<file path="src/rtl/ccu_draw_seq.sv">
// ccu_draw_seq: byte-serial command decoder and raster pixel sequencer.
// In: clk, rst, cmd/cmd_valid, pix_ready. Out: cmd_ready, pix_*, busy, err.
module ccu_draw_seq #(
  parameter int X_W      = 8,
  parameter int Y_W      = 8,
  parameter int COLOR_W  = 8,
  parameter int SCREEN_W = 256,
  parameter int SCREEN_H = 256
) (
  input  logic               clk,
  input  logic               rst,
  input  logic [7:0]         cmd,
  input  logic               cmd_valid,
  output logic               cmd_ready,
  output logic [X_W-1:0]     pix_x,
  output logic [Y_W-1:0]     pix_y,
  output logic [COLOR_W-1:0] pix_color,
  output logic               pix_valid,
  input  logic               pix_ready,
  output logic               busy,
  output logic               err
);

  localparam bit BX2 = (X_W > 8);
  localparam bit BY2 = (Y_W > 8);
  localparam bit BC2 = (COLOR_W > 8);

  localparam logic [X_W-1:0] SX1 = X_W'(SCREEN_W - 1);
  localparam logic [Y_W-1:0] SY1 = Y_W'(SCREEN_H - 1);

  typedef enum logic [1:0] {
    S_IDLE, S_ARGS, S_SETUP, S_DRAW
  } state_e;

  typedef enum logic [1:0] {
    OP_FILL, OP_PIX, OP_CLR
  } op_e;

  state_e state_q, state_d;
  op_e    op_q;

  // Field slots: 0=Xs 1=Ys 2=Xe 3=Ye 4=colour.
  // PIXEL skips 2..3, CLEAR starts at 4.
  logic [2:0]         fld_q;
  logic               byte_q;
  logic [X_W-1:0]     xs_q, xe_q;
  logic [Y_W-1:0]     ys_q, ye_q;
  logic [COLOR_W-1:0] col_q;
  logic [X_W-1:0]     x0_q, x1_q;
  logic [Y_W-1:0]     y0_q, y1_q;
  logic [X_W:0]       x_q;
  logic [Y_W:0]       y_q;
  logic               init_q;
  logic               err_q;

  logic        cmd_fire, pix_fire, op_ok;
  logic        fld_two, byte_last, last_arg;
  logic        x_end, y_end;
  logic [15:0] cur, wr;
  logic [X_W-1:0] nx0, nx1;
  logic [Y_W-1:0] ny0, ny1;

  assign cmd_ready = init_q &&
    (state_q == S_IDLE || state_q == S_ARGS);
  assign pix_valid = (state_q == S_DRAW);
  assign busy      = (state_q != S_IDLE);
  assign err       = err_q;
  assign pix_x     = x_q[X_W-1:0];
  assign pix_y     = y_q[Y_W-1:0];
  assign pix_color = col_q;

  assign cmd_fire = cmd_valid && cmd_ready;
  assign pix_fire = pix_valid && pix_ready;
  assign op_ok    = (cmd == 8'h4C) ||
                    (cmd == 8'h50) ||
                    (cmd == 8'h43);
  assign x_end    = (x_q == {1'b0, x1_q});
  assign y_end    = (y_q == {1'b0, y1_q});

  always_comb begin
    fld_two = BC2;
    cur     = 16'(col_q);
    unique case (fld_q)
      3'd0: begin fld_two = BX2; cur = 16'(xs_q); end
      3'd1: begin fld_two = BY2; cur = 16'(ys_q); end
      3'd2: begin fld_two = BX2; cur = 16'(xe_q); end
      3'd3: begin fld_two = BY2; cur = 16'(ye_q); end
      default: ;
    endcase
  end

  // Little-endian: byte 0 fills [7:0], byte 1 fills [15:8].
  assign wr = byte_q ? {cmd, cur[7:0]}
                     : {cur[15:8], cmd};
  assign byte_last = !fld_two || byte_q;
  assign last_arg  = byte_last && (fld_q == 3'd4);

  always_comb begin
    nx0 = (xs_q < xe_q) ? xs_q : xe_q;
    nx1 = (xs_q < xe_q) ? xe_q : xs_q;
    ny0 = (ys_q < ye_q) ? ys_q : ye_q;
    ny1 = (ys_q < ye_q) ? ye_q : ys_q;
    unique case (op_q)
      OP_PIX: begin
        nx0 = xs_q; nx1 = xs_q;
        ny0 = ys_q; ny1 = ys_q;
      end
      OP_CLR: begin
        nx0 = '0; nx1 = SX1;
        ny0 = '0; ny1 = SY1;
      end
      default: ;
    endcase
  end

  always_comb begin
    state_d = state_q;
    unique case (state_q)
      S_IDLE:
        if (cmd_fire && op_ok) state_d = S_ARGS;
      S_ARGS:
        if (cmd_fire && last_arg) state_d = S_SETUP;
      S_SETUP:
        state_d = S_DRAW;
      S_DRAW:
        if (pix_fire && x_end && y_end) state_d = S_IDLE;
      default:
        state_d = S_IDLE;
    endcase
  end

  always_ff @(posedge clk or posedge rst) begin
    if (rst) begin
      state_q <= S_IDLE;
    end else begin
      state_q <= state_d;
    end
  end

  always_ff @(posedge clk or posedge rst) begin
    if (rst) begin
      op_q   <= OP_FILL;
      fld_q  <= '0;
      byte_q <= 1'b0;
      xs_q   <= '0;
      xe_q   <= '0;
      ys_q   <= '0;
      ye_q   <= '0;
      col_q  <= '0;
      x0_q   <= '0;
      x1_q   <= '0;
      y0_q   <= '0;
      y1_q   <= '0;
      x_q    <= '0;
      y_q    <= '0;
      init_q <= 1'b0;
      err_q  <= 1'b0;
    end else begin
      init_q <= 1'b1;
      err_q  <= (state_q == S_IDLE) &&
                cmd_fire && !op_ok;
      unique case (state_q)
        S_IDLE: begin
          if (cmd_fire && op_ok) begin
            byte_q <= 1'b0;
            unique case (cmd)
              8'h50: begin
                op_q  <= OP_PIX;
                fld_q <= 3'd0;
              end
              8'h43: begin
                op_q  <= OP_CLR;
                fld_q <= 3'd4;
              end
              default: begin
                op_q  <= OP_FILL;
                fld_q <= 3'd0;
              end
            endcase
          end
        end
        S_ARGS: begin
          if (cmd_fire) begin
            unique case (fld_q)
              3'd0: xs_q <= X_W'(wr);
              3'd1: ys_q <= Y_W'(wr);
              3'd2: xe_q <= X_W'(wr);
              3'd3: ye_q <= Y_W'(wr);
              default: col_q <= COLOR_W'(wr);
            endcase
            if (byte_last) begin
              byte_q <= 1'b0;
              if (op_q == OP_PIX && fld_q == 3'd1)
                fld_q <= 3'd4;
              else
                fld_q <= fld_q + 3'd1;
            end else begin
              byte_q <= 1'b1;
            end
          end
        end
        S_SETUP: begin
          x0_q <= nx0;
          x1_q <= nx1;
          y0_q <= ny0;
          y1_q <= ny1;
          x_q  <= {1'b0, nx0};
          y_q  <= {1'b0, ny0};
        end
        S_DRAW: begin
          if (pix_fire) begin
            if (x_end) begin
              x_q <= {1'b0, x0_q};
              if (!y_end)
                y_q <= y_q + {{Y_W{1'b0}}, 1'b1};
            end else begin
              x_q <= x_q + {{X_W{1'b0}}, 1'b1};
            end
          end
        end
        default: ;
      endcase
    end
  end

endmodule

</file>
<file path="config.mk">
export PLATFORM = ihp-sg13g2
export DESIGN_NAME = ccu_draw_seq
export DESIGN_NICKNAME = d
export VERILOG_FILES = /design/src/rtl/ccu_draw_seq.sv
export SDC_FILE = /design/constraint.sdc
export NUM_CORES = 1
export LEC_CHECK = 0
export ABC_AREA = 1
export BUFFER_PORTS_ARGS = -buffer_cell sg13g2_buf_4
export CAP_MARGIN = 15
export CORE_MARGIN = 20
export CORE_UTILIZATION = 55
export CTS_BUF_LIST = sg13g2_buf_8
export DETAILED_ROUTE_END_ITERATION = 10
export PLACE_DENSITY = 0.78
export SLEW_MARGIN = 10
export SYNTH_ARGS = -nofsm -noshare
export SYNTH_HDL_FRONTEND = slang
export SYNTH_SLANG_ARGS = --single-unit
</file>
<file path="constraint.sdc">
create_clock -name clk -period 3.5 [get_ports clk]
set_input_delay 0.7 -clock clk [delete_from_list [all_inputs] [get_ports clk]]
set_output_delay 0.7 -clock clk [all_outputs]
set_load 0.01 [all_outputs]
</file>
# [Word level (Yosys, flattened, before mapping)]
# Cells that the tools add are included.
[word_totals] ff_bits=92 word_cells=103
[op_classes] order_cmp=2 addsub=3 n_reduce_logical=30 eq_ne=21 bitwise_logic=1 mux=30
[ops] cell="8-bit one-hot mux with 2 select lines" n=4
[ops] cell="9-bit 2-to-1 mux" n=5
[ops] cell="8-bit 2-to-1 mux" n=5
[ops] cell="9-bit one-hot mux with 2 select lines" n=2
[ops] cell="8-bit one-hot mux with 4 select lines" n=1
[ops] cell="8-bit by 7-bit == test with 1-bit output (second input constant)" n=3
[ops] cell="3-bit AND reduction" n=7
[ops] cell="9-bit by 1-bit adder with 9-bit output (second input constant)" n=2
[ops] cell="9-bit by 8-bit == test with 1-bit output" n=2
[ops] cell="8-bit less-than comparator" n=2
[ops] cell="3-bit 2-to-1 mux" n=4
[ops] cell="1-bit logical AND" n=10
[ops] cell="2-bit by 1-bit != test with 1-bit output (second input constant)" n=5
[ops] cell="2-bit one-hot mux with 4 select lines" n=1
[ops] cell="2-bit == test (second input constant)" n=3
[ops] cell="3-bit by 2-bit == test with 1-bit output (second input constant)" n=2
[ops] cell="2-bit 2-to-1 mux" n=3
[ops] cell="3-bit one-hot mux with 2 select lines" n=1
[ops] cell="2-bit nonzero test" n=3
[ops] cell="2-bit by 1-bit == test with 1-bit output (second input constant)" n=2
[ops] cell="2-bit != test (second input constant)" n=2
[ops] cell="2-bit one-hot mux with 2 select lines" n=1
[ops] cell="2-bit AND reduction" n=2
[ops] cell="4-bit AND reduction" n=1
[ops] cell="11 further kinds" n=14

# [Depth between registers and ports, before layout]
# Gate-level depths: netlist of the first run.
[logic_depth] word_depth=7 ltp_mapped=18 ltp_nobuf=18

# [Worst setup path before layout of the first run]
# Ideal clock, no wire load.
[synth_timing] path_type="input to register" from="input port cmd[0]" to="register state_q[1]" required_time_ns=3.375 setup_time_ns=0.125 stages=7 arrival_time_ns=1.463 setup_slack_ns=1.912 cell_sequence="nor3_2 -> nand4_1 -> nand3_1 -> a21oi_2 -> nor3_2 -> and3_2 -> xnor2_1"
[synth_between] elab_chain_cells=6 elab_cells_between_ends=8 cone_classes="eq/ne: 4; reduce/logical: 4"
[synth_rtl] item="start, declared" line="12" rtl="input logic [7:0] cmd,"
[synth_rtl] item="8-bit by 7-bit == test with 1-bit output, on equally long branches" line="74, 75"
[synth_rtl] item="1-bit logical OR" line="74" rtl="assign op_ok = (cmd == 8'h4C) ||"
[synth_rtl] item="1-bit logical OR *" line="75" rtl="(cmd == 8'h50) ||"
[synth_rtl] item="1-bit logical AND *" line="120" rtl="if (cmd_fire && op_ok) state_d = S_ARGS;"
[synth_rtl] item="2-bit by 1-bit != test with 1-bit output (no line) *"
[synth_rtl] item="3-bit AND reduction (no line) *"
[synth_rtl] item="end signal, assigned" line="136" rtl="state_q <= state_d;"
[synth_rtl] item="end, declared" line="39" rtl="state_e state_q, state_d;"
# Mark *: on every way between the ends. The rest lies on a longest branch, timed or not.
# A chain may end at the register's enable or synchronous reset.

# [Worst setup path after layout of the first run]
[layout_timing] from="register state_q[0]" to="output port pix_valid"
[layout_between] elab_chain_cells=1
[layout_rtl] item="2-bit == test" line="65" rtl="assign pix_valid = (state_q == S_DRAW);"
[layout_rtl] item="end, declared" line="18" rtl="output logic pix_valid,"
# No other way between the ends.

==> impl_metrics.py, run 1 <==
metrics = {
    "clock_network": {
        "cts_resized": 0,
        "clk_latency_ns": 0.23,
        "ctsHoldBuffers": 0,
        "cts_setup_buffers": 0,
        "cts_max_level": 4,
        "cts_tree": "built",
        "clk_pin_slew_ns": 0.03,
        "cts_inserted_buffers": 17,
        "cts_root_buf": "buf_8",
        "clock_sinks": 91,
        "clock_path_buffers": 2,
    },
    "setup_path": {
        "arrival_ns": 1.12,
        "crit_fanout": 7,
        "cp-end-kind": "primary output",
        "criticalPathCategory": "reg -> out",
        "cp-start-kind": "flop",
        "worstPathRequired_ns": 2.80,
        "critical_path.cell_chain": "nand2_1 > inv_1 > buf_4",
        "cp_slowest_cell": "dfrbpq_1",
        "cp_slowest_stage_delay_ns": 0.28,
    },
    "global_route": {
        "antenna_found_initial": 0,
        "grt_usage": 0.08004,
        "grt_overflow": 0,
        "grt_pass1_vias": 4852,
        "grt_max_degree": 17,
        "grt_pass1_wl_um": 29010,
    },
    "yosys": {
        "syn-instance-count": 721,
        "synth_seq_cells": 91,
        "synthFlopType": "dfrbpq_1",
        "netlist.area_leader.share": 0.4454,
        "synth-seq-area-share": 0.4454,
        "syn_area_um2": 10010,
        "synth.most_common_cell": "nand2_1",
        "synth.net_count": 733,
        "yosys.area.top_type": "dfrbpq_1",
        "synth_cell_type_count": 35,
        "syn_area_per_cell_um2": 13.88,
        "yosysWarningCount": 1,
        "synth.area.top_cells": "dfrbpq_1 45%, nand2_1 9.4%, o21ai_1 7.3%, inv_1 4.9%, a21oi_1 4.7%",
        "synth_common_cells": "129 x nand2_1, 91 x dfrbpq_1, 90 x inv_1",
    },
    "route": {
        "wl_metal3_um": 8367,
        "ant_nets": 0,
        "wl_metal4_um": 456,
        "metal2_length_um": 8737,
        "vias": 4796,
        "routedWlPerCell_um": 22.34,
        "via_per_inst": 6.102,
        "drtIter0Drc": 187,
        "drc": 0,
        "wl_um": 17560,
        "drt-pass1-iter-count": 4,
    },
    "layout": {
        "layout.nets": 795,
        "antenna_cells": 0,
        "final_layout_size_suffix_gt1_frac": 0.1858,
        "fin_util": 0.6273,
        "area_growth_pct": 8.247,
    },
    "job": {
        "drv_cap": 0,
    },
    "timing": {
        "setup_viol": 0,
        "period_needed_ns": 1.821,
        "fin_skew_ns": 0.003628,
        "hold_slack_ns": 0.2877,
        "worst_slew_pin_slew_ns": 0.2619,
        "finalCritPeriodShare": 0.5204,
        "drv_fanout": 1,
        "max_clock_freq_mhz": 549.1,
        "grt_setup_unrepaired": "false",
        "final-max-slew-violation-count": 0,
        "slew-limit-headroom": 0.8956,
        "fin_tns_setup_ns": 0,
        "hold_violations": 0,
    },
    "floorplan": {
        "ios": 40,
        "num_tap_cells": 0,
        "core_um2": 17270,
        "die_area_um2": 30590,
        "start_util": 0.5795,
        "row_count": 34,
        "die_y_um": 174.9,
        "die_w_um": 174.9,
    },
    "placed_design": {
        "gp_congestion": 0.5224,
        "hpwlAfterDp_um": 14180,
        "io_buffers": 39,
    },
    "run_status": {
        "status": "complete, but fails checks",
        "violations": "fanout limit",
    },
    "pwr": {
        "power_leakage_uw": 0.4675,
        "powerDensity_nw_per_um2": 445.1,
        "ir_drop_mv": 15.71,
    },
    "min_path": {
        "hold_path.class": "reg -> reg",
    },
}
==> cells in the final DEF, fill, tap and decap left out, drive strengths merged, types with 16 or more instances in the layout <==
| cell | instances |
|---|---|
| inv | 113 |
| a21oi | 64 |
| nor2b | 16 |
| nand2 | 166 |
| a22oi | 32 |
| o21ai | 81 |
| dfrbpq | 91 |
| buf | 104 |
| nand3 | 28 |
| nor2 | 49 |
==> through the flow <==
stage / instances / cell area [um^2] / worst slack [ns] / total power, uW
global placement: 764 / 10410 / 1.636 / 4133
detailed placement: 764 / 10410 / 1.603 / 4216
finish: 786 / 10840 / 1.679 / 4823
CTS: 786 / 10840 / 1.649 / 4840
global route: 786 / 10840 / 1.543 / 5168
floorplan: 721 / 10010 / 1.021 / 3792
==> area by class of cell <==
class,instances,area [um^2]
multi-input combinational,477,4382
inverter,108,645.9
timing repair buffer,87,914.5
clock buffer,17,401.0
tie,1,7.258
clock inverter,5,27.22
fill,908,6437
sequential,91,4458
==> path summary, 6_finish.rpt <==
path	start	cells after the start	to	slack [ns]
worst max register to register	ys_q[1]	18	y_q[4]	1.75
worst min register to register	x0_q[7]	2	x0_q[7]	0.29
worst max-delay path	state_q[0]	3	pix_valid	1.68
max in group asynchronous	rst	6	y_q[8]	1.86
worst min-delay path	x0_q[7]	2	x0_q[7]	0.29
min in group asynchronous	rst	2	xe_q[5]	0.78
==> sequential cells by signal, summed over array words and instances (netlist names) <==
signal     cells
err            1
fld_q          3
init_q         1
op_q           2
pix_color      8
state_q        2
x0_q           8
x1_q           8
x_q            9
xe_q           8
xs_q           8
y1_q           8
y_q            9
ye_q           8
ys_q           8
==> where the power goes <==
group	switching [uW]	total (uW)	internal [uW]
logic	1140	1920	773
clock network	253	611	358
registers	266	2300	2030
total	1660	4820	3160
==> worst max-delay path: cells and delay by family, from the launching register on <==
kind	cells	cell delay, ns
simple gates	1	0.24
flops	1	0.28
buf+inv	2	0.37
==> cell families after synthesis <==
kind of cell / Yosys count / share of synthesized area
AO/OA/AOI/OAI: 179 / 0.1754
flip-flops: 91 / 0.4454
buffers and inverters: 152 / 0.1162
AND/OR/NAND/NOR: 287 / 0.2464
XOR/XNOR: 11 / 0.01595
other: 1 / 0.0007251
==> layer usage <==
| layer | track usage | up-vias | part of all wire |
|---|---|---|---|
| Metal1 | - | 2516 | - |
| Metal2 | 0.1940 | 2178 | 0.50 |
| Metal3 | 0.1323 | 102 | 0.48 |
| Metal5 | 0 | - | 0 |
| Metal4 | 0.0008817 | 0 | 0.026 |
(Power assumes the default switching activity.)
==> inputs of run 2 (changes only) <==
- PLACE_DENSITY: 0.78 -> 0.81
- clock period: 3.5 -> 1.66 ns (I/O delays scaled with it)
==> impl_metrics.py, run 2 (synthesis results as in run 1) <==
metrics = {
    "setup_path": {
        "cp-end-kind": "flop",
        "crit_fanout": 8,
        "rrSetupSlack_ns": 0.21,
        "arrival_ns": 1.55,
        "cp_common_cell": "o21ai_1",
        "cp_slowest_stage_delay_ns": 0.22,
        "critical_path.cell_chain": "inv_1 > a22oi_1 > o21ai_1 > nor4_2 > nand4_1 > o21ai_1 > nor2_2 > buf_1 > o21ai_1 > a22oi_1",
        "cp-start-kind": "flop",
        "criticalPathCategory": "reg -> reg",
        "worstPathRequired_ns": 1.76,
        "reg2reg_depth": 10,
        "cp_slowest_cell": "dfrbpq_1",
    },
    "layout": {
        "antenna_cells": 0,
        "final_layout_size_suffix_gt1_frac": 0.1952,
        "fin_util": 0.6303,
        "ff_latch_area_um2": 4458,
        "layout.nets": 798,
        "mostFrequentLayoutCell": "nand2_1",
        "area_growth_pct": 8.755,
        "final_cell_mix": "129 x nand2_1, 94 x inv_1, 91 x dfrbpq_1",
        "multi_input_area_um2": 4382,
        "reg.largest.list": "x_q x9, y_q x9",
        "fillers": 860,
    },
    "route": {
        "vias": 4853,
        "wl_um": 17810,
        "routedWlPerCell_um": 22.57,
        "ant_nets": 0,
        "drt-pass1-iter-count": 5,
        "drtIter0Drc": 216,
        "drc": 0,
        "via_per_inst": 6.151,
    },
    "pwr": {
        "ir_drop_mv": 24.59,
        "powerDensity_nw_per_um2": 940.8,
        "power_leakage_uw": 0.4733,
    },
    "timing": {
        "hold_violations": 0,
        "worst_slew_pin_slew_ns": 0.2514,
        "slew-limit-headroom": 0.8997,
        "final-max-slew-violation-count": 0,
        "fin_tns_setup_ns": 0,
        "grt_setup_unrepaired": "false",
        "fin_skew_ns": 0.004721,
        "finalCritPeriodShare": 0.8729,
        "max_clock_freq_mhz": 690.1,
        "setup_viol": 0,
        "drv_fanout": 1,
        "period_needed_ns": 1.449,
    },
    "clock_network": {
        "cts_setup_buffers": 0,
        "cts_inserted_buffers": 17,
        "clock_sinks": 91,
        "clk_latency_ns": 0.23,
        "cts_root_buf": "buf_8",
        "clk_pin_slew_ns": 0.03,
        "cts_tree": "built",
        "clock_path_buffers": 2,
        "cts_resized": 0,
        "ctsHoldBuffers": 0,
        "cts_max_level": 4,
    },
    "min_path": {
        "hold_path.class": "reg -> reg",
        "holdPathStages": 2,
    },
    "floorplan": {
        "core_um2": 17270,
        "num_tap_cells": 0,
        "ios": 40,
        "start_util": 0.5795,
        "die_y_um": 174.9,
        "row_count": 34,
        "die_w_um": 174.9,
        "die_area_um2": 30590,
    },
    "placed_design": {
        "hpwlAfterDp_um": 14330,
        "gp_congestion": 0.5162,
        "io_buffers": 39,
    },
    "global_route": {
        "antenna_found_initial": 0,
        "grt_usage": 0.08062,
        "grt_overflow": 0,
        "grt_pass1_wl_um": 29520,
        "grt_max_degree": 17,
        "grt_pass1_vias": 5034,
    },
    "job": {
        "drv_cap": 0,
    },
    "run_status": {
        "status": "complete, but fails checks",
        "violations": "fanout limit",
    },
}
[run 2: worst max-delay path, delay by kind of cell (launching register included)]
| kind | cells | cell delay [ns] |
|---|---|---|
| compound gates | 5 | 0.48 |
| simple gates | 3 | 0.36 |
| buf+inv | 2 | 0.26 |
| flops | 1 | 0.22 |
[run 2: routing by layer]
layer / routed length [um] / part of all wire / GRT usage / up-vias
Metal1: - / - / - / 2528
Metal3: 8337 / 0.47 / 0.1335 / 137
Metal5: 7 / 0.00039 / 0 / -
Metal4: 741 / 0.042 / 0.003674 / 2
Metal2: 8718 / 0.49 / 0.1922 / 2186
[run 2: where the power goes]
| group | internal, uW | switching (uW) |
|---|---|---|
| clock network | 754 | 526 |
| logic | 1680 | 2440 |
| registers | 4280 | 555 |
[run 2: stage by stage]
stage          power [uW]  setup WS (ns)  hold slack [ns]  cell area [um^2]  instances
3_3_place_gp         8778         0.2119           0.2815             10460        767
6_report            10240         0.2110           0.2908             10890        789
5_1_grt             10940        0.03799           0.2885             10890        789
2_1_floorplan        7985         0.3259           0.2655             10010        721
3_5_place_dp         8950         0.2103           0.2829             10460        767
4_1_cts             10250         0.2066           0.2850             10890        789
[run 2: final timing paths]
kind	startpoint	endpoint
worst min register to register	pix_color[0]	pix_color[0]
min in group asynchronous	rst	ye_q[7]
worst max-delay path	y_q[4]	y_q[7]
max in group asynchronous	rst	x1_q[4]
worst max register to register	y_q[4]	y_q[7]
worst min-delay path	pix_color[0]	pix_color[0]
[run 2: area by class of cell]
| class | instances | share of cell area |
|---|---|---|
| tie cells | 1 | 0.0006667 |
| flip-flops and latches | 91 | 0.4095 |
| inverters | 108 | 0.05950 |
| clock buffers | 17 | 0.03683 |
| clock inverters | 5 | 0.002500 |
| repair buffers | 90 | 0.08850 |
| multi-input cells | 477 | 0.4025 |
